<file path="src/rtl/mult_issue_ctrl.sv">
// mult_issue_ctrl: issue front end for a fixed-latency pipelined multiplier.
// Requests go straight to the multiplier. A shadow queue follows each op
// through the pipe so its result can be steered into a small output FIFO.
// The multiplier cannot stall, so issue is gated by output FIFO credits.
module mult_issue_ctrl #(
  parameter int unsigned XLEN        = 32,
  parameter int unsigned TAG_W       = 5,
  parameter int unsigned MULT_STAGES = 4,
  parameter int unsigned OUT_DEPTH   = 4
) (
  input  logic              clock,
  input  logic              reset,
  input  logic              req_valid,
  output logic              req_ready,
  input  logic [1:0]        req_func,
  input  logic [XLEN-1:0]   req_rs1,
  input  logic [XLEN-1:0]   req_rs2,
  input  logic [TAG_W-1:0]  req_tag,
  input  logic              flush,
  output logic              mult_start,
  output logic [1:0]        mult_mode,
  output logic [XLEN-1:0]   mult_mcand,
  output logic [XLEN-1:0]   mult_mplier,
  input  logic [2*XLEN-1:0] mult_product,
  input  logic              mult_done,
  output logic              rsp_valid,
  input  logic              rsp_ready,
  output logic [XLEN-1:0]   rsp_data,
  output logic [TAG_W-1:0]  rsp_tag,
  output logic              err_unexp_done
);

  localparam int unsigned SqPw = (MULT_STAGES > 1) ? $clog2(MULT_STAGES) : 1;
  localparam int unsigned SqCw = $clog2(MULT_STAGES + 1);
  localparam int unsigned OfPw = (OUT_DEPTH > 1) ? $clog2(OUT_DEPTH) : 1;
  localparam int unsigned OfCw = $clog2(OUT_DEPTH + 1);
  localparam int unsigned CrW  = $clog2(MULT_STAGES + OUT_DEPTH + 1);

  typedef enum logic [1:0] {
    FnMul    = 2'b00,
    FnMulh   = 2'b01,
    FnMulhsu = 2'b10,
    FnMulhu  = 2'b11
  } func_e;

  // Shadow queue: one entry per op inside the multiplier.
  logic [TAG_W-1:0]       sq_tag_q [MULT_STAGES];
  logic [MULT_STAGES-1:0] sq_hi_q;
  logic [MULT_STAGES-1:0] sq_killed_q, sq_killed_d;
  logic [SqPw-1:0]        sq_wr_q, sq_wr_d, sq_rd_q, sq_rd_d;
  logic [SqCw-1:0]        in_flight_q, in_flight_d;

  // Output FIFO.
  logic [XLEN-1:0]        of_data_q [OUT_DEPTH];
  logic [TAG_W-1:0]       of_tag_q [OUT_DEPTH];
  logic [OfPw-1:0]        of_wr_q, of_wr_d, of_rd_q, of_rd_d;
  logic [OfCw-1:0]        out_count_q, out_count_d;

  logic                   err_q, err_d;

  logic                   accept;
  logic                   sq_pop;
  logic                   unexp;
  logic                   head_killed;
  logic [XLEN-1:0]        res_word;
  logic                   of_wr;
  logic                   of_pop;
  logic [CrW-1:0]         credits_used;

  function automatic logic [SqPw-1:0] sq_inc(input logic [SqPw-1:0] p);
    return (p == SqPw'(MULT_STAGES - 1)) ? '0 : p + SqPw'(1);
  endfunction

  function automatic logic [OfPw-1:0] of_inc(input logic [OfPw-1:0] p);
    return (p == OfPw'(OUT_DEPTH - 1)) ? '0 : p + OfPw'(1);
  endfunction

  // Every op in the multiplier or the FIFO holds one credit; a same-cycle pop
  // only frees its credit once the registered count drops.
  assign credits_used = CrW'(in_flight_q) + CrW'(out_count_q);
  assign req_ready    = !reset && !flush && (credits_used < CrW'(OUT_DEPTH));
  assign accept       = req_valid && req_ready;

  assign mult_start   = accept;
  assign mult_mcand   = req_rs1;
  assign mult_mplier  = req_rs2;

  // Remap RISC-V funct to the multiplier's signedness mode.
  always_comb begin
    mult_mode = 2'b00;
    case (func_e'(req_func))
      FnMul:    mult_mode = 2'b00;
      FnMulh:   mult_mode = 2'b01;
      FnMulhsu: mult_mode = 2'b11;
      FnMulhu:  mult_mode = 2'b10;
      default:  mult_mode = 2'b00;
    endcase
  end

  assign sq_pop      = mult_done && (in_flight_q != '0);
  assign unexp       = mult_done && (in_flight_q == '0);
  assign head_killed = sq_killed_q[sq_rd_q];
  assign res_word    = sq_hi_q[sq_rd_q] ? mult_product[2*XLEN-1:XLEN] : mult_product[XLEN-1:0];
  // A completion landing in the flush cycle is dropped along with the FIFO.
  assign of_wr       = sq_pop && !head_killed && !flush;
  assign of_pop      = (out_count_q != '0) && rsp_ready;

  // Shadow queue next state: pointers, occupancy and kill marks.
  always_comb begin
    sq_wr_d     = sq_wr_q;
    sq_rd_d     = sq_rd_q;
    in_flight_d = in_flight_q;
    sq_killed_d = sq_killed_q;
    if (accept) begin
      sq_wr_d              = sq_inc(sq_wr_q);
      sq_killed_d[sq_wr_q] = 1'b0;
    end
    if (sq_pop) begin
      sq_rd_d = sq_inc(sq_rd_q);
    end
    if (accept && !sq_pop) begin
      in_flight_d = in_flight_q + SqCw'(1);
    end else if (!accept && sq_pop) begin
      in_flight_d = in_flight_q - SqCw'(1);
    end
    // Killed ops still drain through the multiplier and keep their credit.
    if (flush) begin
      sq_killed_d = '1;
    end
  end

  // Output FIFO next state; flush empties it on the following cycle.
  always_comb begin
    of_wr_d     = of_wr_q;
    of_rd_d     = of_rd_q;
    out_count_d = out_count_q;
    if (flush) begin
      of_wr_d     = '0;
      of_rd_d     = '0;
      out_count_d = '0;
    end else begin
      if (of_wr) begin
        of_wr_d = of_inc(of_wr_q);
      end
      if (of_pop) begin
        of_rd_d = of_inc(of_rd_q);
      end
      if (of_wr && !of_pop) begin
        out_count_d = out_count_q + OfCw'(1);
      end else if (!of_wr && of_pop) begin
        out_count_d = out_count_q - OfCw'(1);
      end
    end
  end

  assign err_d = err_q || unexp;

  // Control state registers with synchronous reset.
  always_ff @(posedge clock) begin
    if (reset) begin
      sq_wr_q     <= '0;
      sq_rd_q     <= '0;
      in_flight_q <= '0;
      sq_killed_q <= '0;
      of_wr_q     <= '0;
      of_rd_q     <= '0;
      out_count_q <= '0;
      err_q       <= 1'b0;
    end else begin
      sq_wr_q     <= sq_wr_d;
      sq_rd_q     <= sq_rd_d;
      in_flight_q <= in_flight_d;
      sq_killed_q <= sq_killed_d;
      of_wr_q     <= of_wr_d;
      of_rd_q     <= of_rd_d;
      out_count_q <= out_count_d;
      err_q       <= err_d;
    end
  end

  // Payload storage; validity is tracked by the pointers above.
  always_ff @(posedge clock) begin
    if (accept) begin
      sq_tag_q[sq_wr_q] <= req_tag;
      sq_hi_q[sq_wr_q]  <= (func_e'(req_func) != FnMul);
    end
    if (of_wr) begin
      of_data_q[of_wr_q] <= res_word;
      of_tag_q[of_wr_q]  <= sq_tag_q[sq_rd_q];
    end
  end

  assign rsp_valid      = !reset && (out_count_q != '0);
  assign rsp_data       = of_data_q[of_rd_q];
  assign rsp_tag        = of_tag_q[of_rd_q];
  assign err_unexp_done = err_q;

  // Credit accounting must make these unreachable.
  a_no_of_overflow : assert property (@(posedge clock) disable iff (reset)
    !(of_wr && (out_count_q == OfCw'(OUT_DEPTH))));
  a_no_sq_overflow : assert property (@(posedge clock) disable iff (reset)
    !(accept && !sq_pop && (in_flight_q == SqCw'(MULT_STAGES))));

endmodule

</file>
<file path="config.mk">
export PLATFORM = ihp-sg13g2
export DESIGN_NAME = mult_issue_ctrl
export DESIGN_NICKNAME = d
export VERILOG_FILES = /design/src/rtl/mult_issue_ctrl.sv
export SDC_FILE = /design/constraint.sdc
export NUM_CORES = 1
export LEC_CHECK = 0
export BUFFER_PORTS_ARGS = -buffer_cell sg13g2_buf_2
export CAP_MARGIN = 20
export CORE_UTILIZATION = 30
export CTS_BUF_LIST = sg13g2_buf_16
export CTS_CLUSTER_SIZE = 4
export DETAILED_ROUTE_END_ITERATION = 8
export SETUP_SLACK_MARGIN = 0.02
export SYNTH_ARGS = -nofsm -noshare
export SYNTH_HDL_FRONTEND = slang
export SYNTH_SLANG_ARGS = --single-unit
</file>
<file path="constraint.sdc">
create_clock -name clock -period 3.7 [get_ports clock]
set_input_delay 0.37 -clock clock [delete_from_list [all_inputs] [get_ports clock]]
set_output_delay 0.37 -clock clock [all_outputs]
set_load 0.03 [all_outputs]
</file>
<file path="ihp-sg13g2_excerpts/config.mk">
# Excerpt of ihp-sg13g2/config.mk
# A value set with ?= is a default, which the design's own settings replace.
export DONT_USE_CELLS += \
sg13g2_lgcp_1 \
sg13g2_sighold \
sg13g2_slgcp_1 \
sg13g2_dfrbp_2
export MIN_ROUTING_LAYER    ?= Metal2
export MAX_ROUTING_LAYER    ?= Metal5
</file>
<file path="ihp-sg13g2_excerpts/tech.lef">
# Excerpt of ihp-sg13g2/lef/sg13g2_tech.lef
LAYER Metal2
  TYPE ROUTING ;
  DIRECTION VERTICAL ;
  PITCH 0.48 ;
  WIDTH 0.20 ;
END Metal2
LAYER Metal3
  TYPE ROUTING ;
  DIRECTION HORIZONTAL ;
  PITCH 0.42 ;
  WIDTH 0.20 ;
END Metal3
LAYER Metal4
  TYPE ROUTING ;
  DIRECTION VERTICAL ;
  PITCH 0.48 ;
  WIDTH 0.20 ;
END Metal4
LAYER Metal5
  TYPE ROUTING ;
  DIRECTION HORIZONTAL ;
  PITCH 0.42 ;
  WIDTH 0.20 ;
END Metal5
# Excerpt of ihp-sg13g2/lef/sg13g2_stdcell.lef
SITE CoreSite
  CLASS CORE ;
  SIZE 0.48 BY 3.78 ;
END CoreSite
</file>
<file path="ihp-sg13g2_excerpts/setRC.tcl">
# Excerpt of ihp-sg13g2/setRC.tcl
# Resistance in kohm and capacitance in pF, per um of wire. Final timing uses extracted values instead.
set_layer_rc -layer Metal2 -resistance 2.53519E-03 -capacitance 1.69121E-04
set_layer_rc -layer Metal3 -resistance 1.54329E-03 -capacitance 1.82832E-04
set_layer_rc -layer Metal4 -resistance 6.31424E-04 -capacitance 1.66454E-04
set_layer_rc -layer Metal5 -resistance 6.84051E-04 -capacitance 8.57431E-05
set_wire_rc -signal -resistance 2.07259E-03 -capacitance 1.73072E-04
set_wire_rc -clock -resistance 2.48603E-03 -capacitance 1.44812E-04
</file>
<file path="ihp-sg13g2_excerpts/cells.lib">
/* Excerpt of the cell library that the flow read, with its values unchanged. It holds, for a
   selection of cell families, the type with the most total area after synthesis of run 1. Some
   cells of the worst setup path after synthesis of run 1 are included. Some of that path's arcs
   have their delay table, with only the index points near the path's slews and loads. Where several
   tables fit an arc's edges, the slowest sets its delay; tables that set no delay on this path are
   left out. The other tables are samples, cut to their first index points. Everything else is left
   out. */
/* ihp-sg13g2/lib/sg13g2_stdcell_typ_1p20V_25C.lib */
library (sg13g2_stdcell_typ_1p20V_25C) {
  delay_model : table_lookup;
  capacitive_load_unit (1,pf);
  leakage_power_unit : "1pW";
  time_unit : "1ns";
  voltage_unit : "1V";
  input_threshold_pct_fall : 50;
  input_threshold_pct_rise : 50;
  nom_temperature : 25;
  nom_voltage : 1.2;
  output_threshold_pct_fall : 50;
  output_threshold_pct_rise : 50;
  slew_lower_threshold_pct_fall : 20;
  slew_lower_threshold_pct_rise : 20;
  slew_upper_threshold_pct_fall : 80;
  slew_upper_threshold_pct_rise : 80;
  operating_conditions (sg13g2_stdcell_typ_1p20V_25C) {
    process : 1;
    temperature : 25;
    voltage : 1.2;
  }
  lu_table_template (TIMING_DELAY_7x7ds1) {
    variable_1 : input_net_transition;
    variable_2 : total_output_net_capacitance;
  }
  power_lut_template (passive_POWER_7x1ds1) {
    variable_1 : input_transition_time;
  }
  cell (sg13g2_buf_1) {
    area : 7.2576;
    cell_leakage_power : 110.317;
    pin (X) {
      direction : "output";
      function : "A";
      timing () {
        related_pin : "A";
        timing_sense : positive_unate;
        timing_type : combinational;
        cell_rise (TIMING_DELAY_7x7ds1) {
          index_1 ("0.0186, 0.0966, 0.174, 0.3294");
          index_2 ("0.039, 0.0648, 0.108");
          values ( \
            "0.158891, 0.230819, 0.350969", \
            "0.192875, 0.26469, 0.385024", \
            "0.214343, 0.286279, 0.406452", \
            "0.246186, 0.317797, 0.437829" \
          );
        }
      }
    }
    pin (A) {
      direction : "input";
      capacitance : 0.00226339;
    }
  }
  cell (sg13g2_buf_2) {
    area : 9.072;
    pin (X) {
      direction : "output";
      function : "A";
      timing () {
        related_pin : "A";
        timing_sense : positive_unate;
        timing_type : combinational;
        cell_rise (TIMING_DELAY_7x7ds1) {
          index_1 ("0.0186, 0.0966");
          index_2 ("0.0468, 0.078, 0.1296");
          values ( \
            "0.126202, 0.169967, 0.241918", \
            "0.164723, 0.20844, 0.280341" \
          );
        }
      }
    }
    pin (A) {
      direction : "input";
      capacitance : 0.00261926;
    }
  }
  cell (sg13g2_dfrbpq_1) {
    area : 48.9888;
    cell_leakage_power : 510.516;
    pin (Q) {
      direction : "output";
      function : "IQ";
      timing () {
        related_pin : "CLK";
        timing_sense : non_unate;
        timing_type : rising_edge;
        cell_rise (TIMING_DELAY_7x7ds1) {
          index_1 ("0.0186, 0.0966, 0.174");
          index_2 ("0.001, 0.0234, 0.039");
          values ( \
            "0.156312, 0.221556, 0.264872", \
            "0.193883, 0.259702, 0.303134", \
            "0.219552, 0.28525, 0.328671" \
          );
        }
      }
    }
    pin (CLK) {
      direction : "input";
      capacitance : 0.00276968;
      internal_power () {
        rise_power (passive_POWER_7x1ds1) {
          index_1 ("0.0186, 0.0966, 0.174");
          values ( \
            "0.0110468, 0.0106605, 0.0106869" \
          );
        }
      }
    }
    pin (D) {
      direction : "input";
      capacitance : 0.00141962;
    }
    pin (RESET_B) {
      direction : "input";
      capacitance : 0.00508666;
    }
    ff (IQ,IQN) {
      clear : "RESET_B'";
      clocked_on : "CLK";
      next_state : "D";
    }
  }
  cell (sg13g2_mux2_1) {
    area : 18.144;
    cell_leakage_power : 246.339;
    pin (X) {
      direction : "output";
      function : "(!S*A0)+(S*A1)";
    }
    pin (A0) {
      direction : "input";
      capacitance : 0.00278055;
    }
    pin (A1) {
      direction : "input";
      capacitance : 0.00288461;
    }
    pin (S) {
      direction : "input";
      capacitance : 0.00505031;
    }
  }
  cell (sg13g2_mux4_1) {
    area : 38.1024;
    pin (X) {
      direction : "output";
      function : "(A0*(!S0*!S1))+(A1*(S0*!S1))+(A2*(!S0*S1))+(A3*(S0*S1))";
      timing () {
        related_pin : "S0";
        timing_sense : negative_unate;
        timing_type : combinational;
        when : "(A2 * !A3 * S1)";
        cell_fall (TIMING_DELAY_7x7ds1) {
          index_1 ("0.3294, 0.6408");
          index_2 ("0.0234, 0.039");
          values ( \
            "0.377372, 0.417106", \
            "0.433161, 0.472763" \
          );
        }
      }
    }
    pin (A0) {
      direction : "input";
      capacitance : 0.0027824;
    }
    pin (A1) {
      direction : "input";
      capacitance : 0.00275974;
    }
    pin (A2) {
      direction : "input";
      capacitance : 0.00278105;
    }
    pin (A3) {
      direction : "input";
      capacitance : 0.00284281;
    }
    pin (S0) {
      direction : "input";
      capacitance : 0.00824878;
    }
    pin (S1) {
      direction : "input";
      capacitance : 0.00501805;
    }
  }
}
</file>
The excerpt's cells in the synthesized netlist of run 1.
Cells by type: dfrbpq_1 (number 195, area 9552.8 um^2); mux2_1 (number 207, area 3755.8 um^2); mux4_1 (number 44, area 1676.5 um^2); buf_1 (number 82, area 595.1 um^2); buf_2 (number 3, area 27.2 um^2); types not in the excerpt (26) (number 114, area 1337.1 um^2); total (number 645, area 16944.6 um^2).

Cell delays on the worst setup path before layout of run 1. OpenSTA, ideal clock, no wires.

Path kind: flip-flop to output port. Launch clock arrival: 0.0000 ns.

Arcs: dfrbpq_1 (timing arc CLK->Q, edges rise->rise, slew at the input 0.0000 ns, fanout 1, output load 0.0027 pF, arc delay 0.1522 ns); buf_2 (timing arc A->X, edges rise->rise, slew at the input 0.0235 ns, fanout 10, output load 0.0757 pF, arc delay 0.1692 ns); buf_1 (timing arc A->X, edges rise->rise, slew at the input 0.1625 ns, fanout 10, output load 0.0983 pF, arc delay 0.3763 ns); mux4_1 (timing arc S0->X, edges rise->fall, slew at the input 0.4061 ns, fanout 1, output load 0.0300 pF, arc delay 0.4079 ns).

Data arrival time: 1.1056 ns. Required time: 3.3300 ns. Slack: 2.2244 ns.

==> results.cfg, run 1 <==
[setup_path]
crit_path_max_incr_delay_ns = 0.43
crit_required_ns = 3.33
cp_num_buf_inv = 3
cpLargestDelayFamily = buffers and inverters
cp_common_cell = buf_1
cp-end-kind = primary output
slowest_stage = buf_1
cp_cell_sequence = buf_1 -> buf_1 -> mux4_1 -> buf_2
crit_fanout = 8
critPathLaunchType = flip-flop
worst_ep_arrival_time_ns = 1.76
reg2reg_slack_ns = 1.60
critical_path_class = reg2out

[routing]
drc = 0
antenna_left = 0
drt_iter0_markers = 121
avgRoutedWirePerCell_um = 30.7
firstDrtPassIters = 4
vias = 5165
routed_wl_um = 29000
avgViaCountPerCell = 5.47

[cts]
path_clk_slew_ns = 0.02
cts_root_buffer = buf_16
htree_levels = 5
hold_buffers = 0
cts_sinks = 195
clock_latency_ns = 0.30
cts_setup_buffers = 0
cts-resized-gates = 0
cts_buffers = 49
clk_path_buf_depth = 3
tritoncts = done

[sta]
fmax_mhz = 470
fin_skew_ns = 0.0177
slew_violations = 0
hold_viol_final = 0
finalSetupViolations = 0
slew-limit-headroom = 0.727
grt_setup_unrepaired = false
layout_setup_ws_ns = 1.57
fin_tns_setup_ns = 0
tightest_slew_ns = 0.684
period_share = 0.575
layout_min_cycle_time_ns = 2.13
drv_fanout = 1

[synthesis]
yosysUniqueCellTypes = 31
netlist_area_sq_mm = 0.0169
yosysSeqAreaShare = 0.564
synth_warnings = 1
syn-mean-instance-area_sq_um = 26.3
synth-seq-cells = 195
syn_inst = 645

[floorplanning]
core_sq_mm = 0.0556
top_level_ports = 248
die_w_um = 273
die_area_sq_mm = 0.0743
chipHeight_um = 273
nWellTaps = 0
rows = 62
start_util = 0.305

[outcome]
violations = fanout limit
outcome = finished, violations left

[finish]
syn_to_final_growth_pct = 23.4
drive_gt1_frac = 0.187
fin_nets = 1085
fin_util = 0.376
n_antenna_cell = 0

[pwr]
p_total_w = 0.00714
vdd_drop_max_v = 0.0109
powerDensity_mw_per_mm2 = 341
p_leak_nw = 2310

[global_route]
grt_pass1_vias = 5934
grt_max_degree = 17
antenna_found_initial = 0
grt_first_pass_wirelength_um = 43200
grt_usage = 0.0515
grt_remaining_overflow = 0

[min_path]
hold_class = reg2reg

[place]
place_ws_ns = 1.48
dp_hpwl_um = 21900
place_congestion = 0.484
port_buffers = 119

[run]
drv_cap = 0
cell families (layout without fill, tap and decap cells):
family / after synthesis / after routing / share of synthesized area
AO/OA/AOI/OAI: 13 / 13 / 0.00717
XOR/XNOR: 12 / 12 / 0.0103
buffers and inverters: 113 / 219 / 0.0645
flip-flops: 195 / 195 / 0.564
multiplexers: 251 / 251 / 0.321
other: 1 / 195 / 0.000428
AND/OR/NAND/NOR: 60 / 60 / 0.0333
sequential cells by signal, indices dropped and copies added (netlist names), named ones only:
name            flops
of_rd_q             2
sq_wr_q             2
sq_rd_q             2
sq_hi_q             4
in_flight_q         3
sq_tag_q           20
of_data_q         128
sq_killed_q         4
of_tag_q           20
of_wr_q             2
err_unexp_done      1
out_count_q         3
cells in the final DEF, fill, tap and decap left out:
cell / n
and2_1: 4
nor3_1: 6
dfrbpq_1: 195
nor2_2: 1
or3_1: 1
nor4_1: 2
nand3_1: 1
or2_1: 4
a21oi_1: 7
xor2_1: 4
o21ai_1: 4
inv_1: 11
tiehi: 195
buf_2: 121
and3_1: 1
nand2_1: 3
mux2_1: 207
buf_1: 38
a22oi_1: 2
nor3_2: 4
nand3b_1: 1
mux4_1: 44
nor2b_1: 2
nand4_1: 1
nand2_2: 1
nor4_2: 1
buf_16: 49
nor2_1: 20
xnor2_1: 8
nand2b_1: 7
synth_stat cells, drive strengths merged:
cell type / instances / share of area
o21ai: 4 / 0.0021
inv: 8 / 0.0026
nand3: 1 / 0.00054
a22oi: 2 / 0.0013
and3: 1 / 0.00075
nor2b: 2 / 0.0011
nor4: 3 / 0.0026
mux2: 207 / 0.22
nand2: 4 / 0.0019
nor3: 10 / 0.0071
mux4: 44 / 0.099
xnor2: 8 / 0.0069
xor2: 4 / 0.0034
or2: 4 / 0.0021
nand3b: 1 / 0.00075
and2: 4 / 0.0021
a21oi: 7 / 0.0037
nand4: 1 / 0.00064
dfrbpq: 195 / 0.56
buf: 105 / 0.062
nor2: 21 / 0.0092
tiehi: 1 / 0.00043
nand2b: 7 / 0.0037
or3: 1 / 0.00075
path summary, 6_finish.rpt:
| path | from | endpoint | cells after the start |
|---|---|---|---|
| max | flip-flop | rsp_data[7] | 4 |
| min | err_unexp_done | err_unexp_done | 2 |
| max reg2reg | sq_rd_q[0] | of_data_q[2][24] | 6 |
| min reg2reg | err_unexp_done | err_unexp_done | 2 |
layer usage:
metal	vias up	global-route usage	wire length, um
Metal3	30	0.0869	13300
Metal4	0	0.00138	137
Metal1	2877	-	-
Metal5	-	0	0
Metal2	2258	0.121	15600
report_power, final:
part,internal [W],switching [W]
sequential,0.00325,0.000106
combinational,0.000560,0.000540
clock,0.00192,0.000764
total,0.00573,0.00141
worst register-to-register path: cells and delay by family, from the launching register on:
kind / cells / stage delay [ns]
buf+inv: 2 / 0.51
flops: 1 / 0.25
mux: 2 / 0.49
simple gates: 2 / 0.75
metrics by stage:
stage,std cells,instance area [sq um],hold WS (ns)
3_5_place_dp,893,18700,0.277
3_3_place_gp,893,18700,0.278
4_1_cts,945,20900,0.250
6_report,945,20900,0.281
5_1_grt,945,20900,0.269
2_1_floorplan,839,18400,0.276
area by class of cell:
cell class              count  area [sq um]
clock inverters             3          16.3
inverters                   8          43.5
flip-flops and latches    195          9550
tie cells                 195          1420
repair buffers            159          1370
fillers                  3325         34700
clock buffers              49          2220
multi-input cells         336          6290
Power figures use the tool's default switching activity.
==> run 2, diff against run 1 <==
==> constraint.sdc (replaced) <==
create_clock -name clock -period 2.02 [get_ports clock]
set_input_delay 0.202 -clock clock [delete_from_list [all_inputs] [get_ports clock]]
set_output_delay 0.202 -clock clock [all_outputs]
set_load 0.03 [all_outputs]
==> run 2 against run 1 <==
Compared with the run above:
- the flow still finishes with violations (fanout limit)
- final area grew 0.82%
- first-iteration DRC count is 12% lower
- final cell count is 0.85% higher
- highest routed layer unchanged
- sequential cell count unchanged
- routed wire length up 1.0%
- via count rose by 0.99%
- combinational power up 85%
- critical path depth grew 2
- die area is the same
- worst hold slack worse by 0.20 ns
- power increased by 83%
- clock-buffer cell count stayed put
==> results.cfg, run 2 (synthesized netlist as in run 1, its figures left out) <==
[cts]
cts_buffers = 49
cts_setup_buffers = 0
htree_levels = 5
cts_sinks = 195
hold_buffers = 0
cts_root_buffer = buf_16
tritoncts = done
path_clk_slew_ns = 0.02
clk_path_buf_depth = 3
cts-resized-gates = 0
clock_latency_ns = 0.30

[finish]
syn_to_final_growth_pct = 24.4
reg_top3 = of_data_q (128), of_tag_q (20), sq_tag_q (20)
largest_reg_flops = 128
top_register = of_data_q
fin_util = 0.379
n_antenna_cell = 0
drive_gt1_frac = 0.203
fill_cells = 3328
layout_common_cells = mux2_1, dfrbpq_1, tiehi
final_common_cell = mux2_1
fin_nets = 1093

[pwr]
clock_power_share = 0.375
vdd_drop_max_v = 0.00711
p_leak_nw = 2310
p_sw_frac = 0.197
p_sw_w = 0.00258
power.internal_w = 0.0105
combinationalPowerShare = 0.156
p_seq_frac = 0.469
powerDensity_mw_per_mm2 = 621

[sta]
tightest_slew_ns = 0.397
fin_tns_setup_ns = 0
period_share = 0.803
holdWs_ns = 0.0766
finalSetupViolations = 0
drv_fanout = 1
layout_min_cycle_time_ns = 1.62
hold_viol_final = 0
slew-limit-headroom = 0.842
fmax_mhz = 616
slew_violations = 0
grt_setup_unrepaired = false
fin_skew_ns = 0.0185

[setup_path]
cp_common_cell = buf_2
reg2reg_slack_ns = 0.40
worst_ep_arrival_time_ns = 1.79
critical_path_class = reg2reg
cp_cell_sequence = mux4_1 -> or3_1 -> nor3_1 -> buf_2 -> buf_2 -> mux2_1
cp-end-kind = flip-flop
crit_required_ns = 2.18
crit_start = sq_rd_q[0]
r2r_start = sq_rd_q[0]
worstRegToRegCells = 6
rr_endpoint = of_data_q[2][19]
crit_path_max_incr_delay_ns = 0.30
crit_fanout = 8
slowest_stage = mux4_1
crit_end = of_data_q[2][19]
critPathLaunchType = flip-flop

[place]
place_congestion = 0.487
dp_hpwl_um = 22000
port_buffers = 119

[floorplanning]
nWellTaps = 0
chipHeight_um = 273
top_level_ports = 248
start_util = 0.305
core_sq_mm = 0.0556
die_w_um = 273
rows = 62
die_area_sq_mm = 0.0743

[global_route]
grt_first_pass_wirelength_um = 43900
grt_usage = 0.0521
grt_pass1_vias = 6060
grt.busiest_layer = Metal2
grt_remaining_overflow = 0
metal4_usage = 0.00138
grt_max_degree = 17
grt.metal2_usage = 0.120
metal3_usage = 0.0900
antenna_found_initial = 0

[routing]
vias = 5216
wl_metal2_um = 15500
firstDrtPassIters = 4
avgViaCountPerCell = 5.47
avgRoutedWirePerCell_um = 30.8
routed_wl_um = 29300
wl_metal4_um = 224
antenna_left = 0
drt_iter0_markers = 107
metal3_length_um = 13600
drc = 0

[min_path]
hold_class = in2reg
holdCritStartpoint = reset

[outcome]
outcome = finished, violations left
violations = fanout limit

[run]
drv_cap = 0
## run 2: final cells by class
| class | count | area, sq um | share of cell area |
|---|---|---|---|
| Clock buffer | 49 | 2220 | 0.105 |
| Clock inverter | 3 | 16.3 | 0.000774 |
| Inverter | 8 | 43.5 | 0.00207 |
| Multi-Input combinational cell | 336 | 6290 | 0.298 |
| Sequential cell | 195 | 9550 | 0.453 |
| Tie cell | 195 | 1420 | 0.0671 |
| Timing Repair Buffer | 167 | 1540 | 0.0732 |
## run 2: worst min-delay path by stage
stage	end	slack [ns]	cells past startpoint
after floorplan	sq_killed_q[0]	0.28	2
after global placement	err_unexp_done	0.28	2
after detailed placement	err_unexp_done	0.29	2
after CTS	sq_wr_q[1]	0.05	2
after global routing	sq_wr_q[1]	0.08	2
final	sq_wr_q[1]	0.08	2
## run 2: power by group through the flow
stage	Combinational, W	Sequential [W]	Clock, W
CTS	0.00210	0.00615	0.00497
global placement	0.00208	0.00618	0
global route	0.00223	0.00619	0.00513
finish	0.00204	0.00615	0.00491
detailed placement	0.00209	0.00619	0
floorplan	0.00158	0.00610	0
## run 2: worst max-delay path, delay by kind of cell (launching register included)
kind / cells / cell delay (ns)
muxes: 2 / 0.49
buffers and inverters: 2 / 0.39
and+or+nand+nor: 2 / 0.37
DFF: 1 / 0.25
## run 2: layer usage
metal   vias to the layer above  part of all wire
Metal2                     2291              0.53
Metal3                       41              0.46
Metal1                     2884                 -
Metal5                        -                 0
Metal4                        0            0.0076
## run 2: stage by stage
step	setup WS [ns]	std cells	power [W]	instance area, sq um
detailed placement	0.382	901	0.00828	18800
finish	0.398	953	0.0131	21100
global route	0.293	953	0.0136	21100
global placement	0.393	901	0.00827	18800
floorplan	0.653	839	0.00768	18400
CTS	0.372	953	0.0132	21100
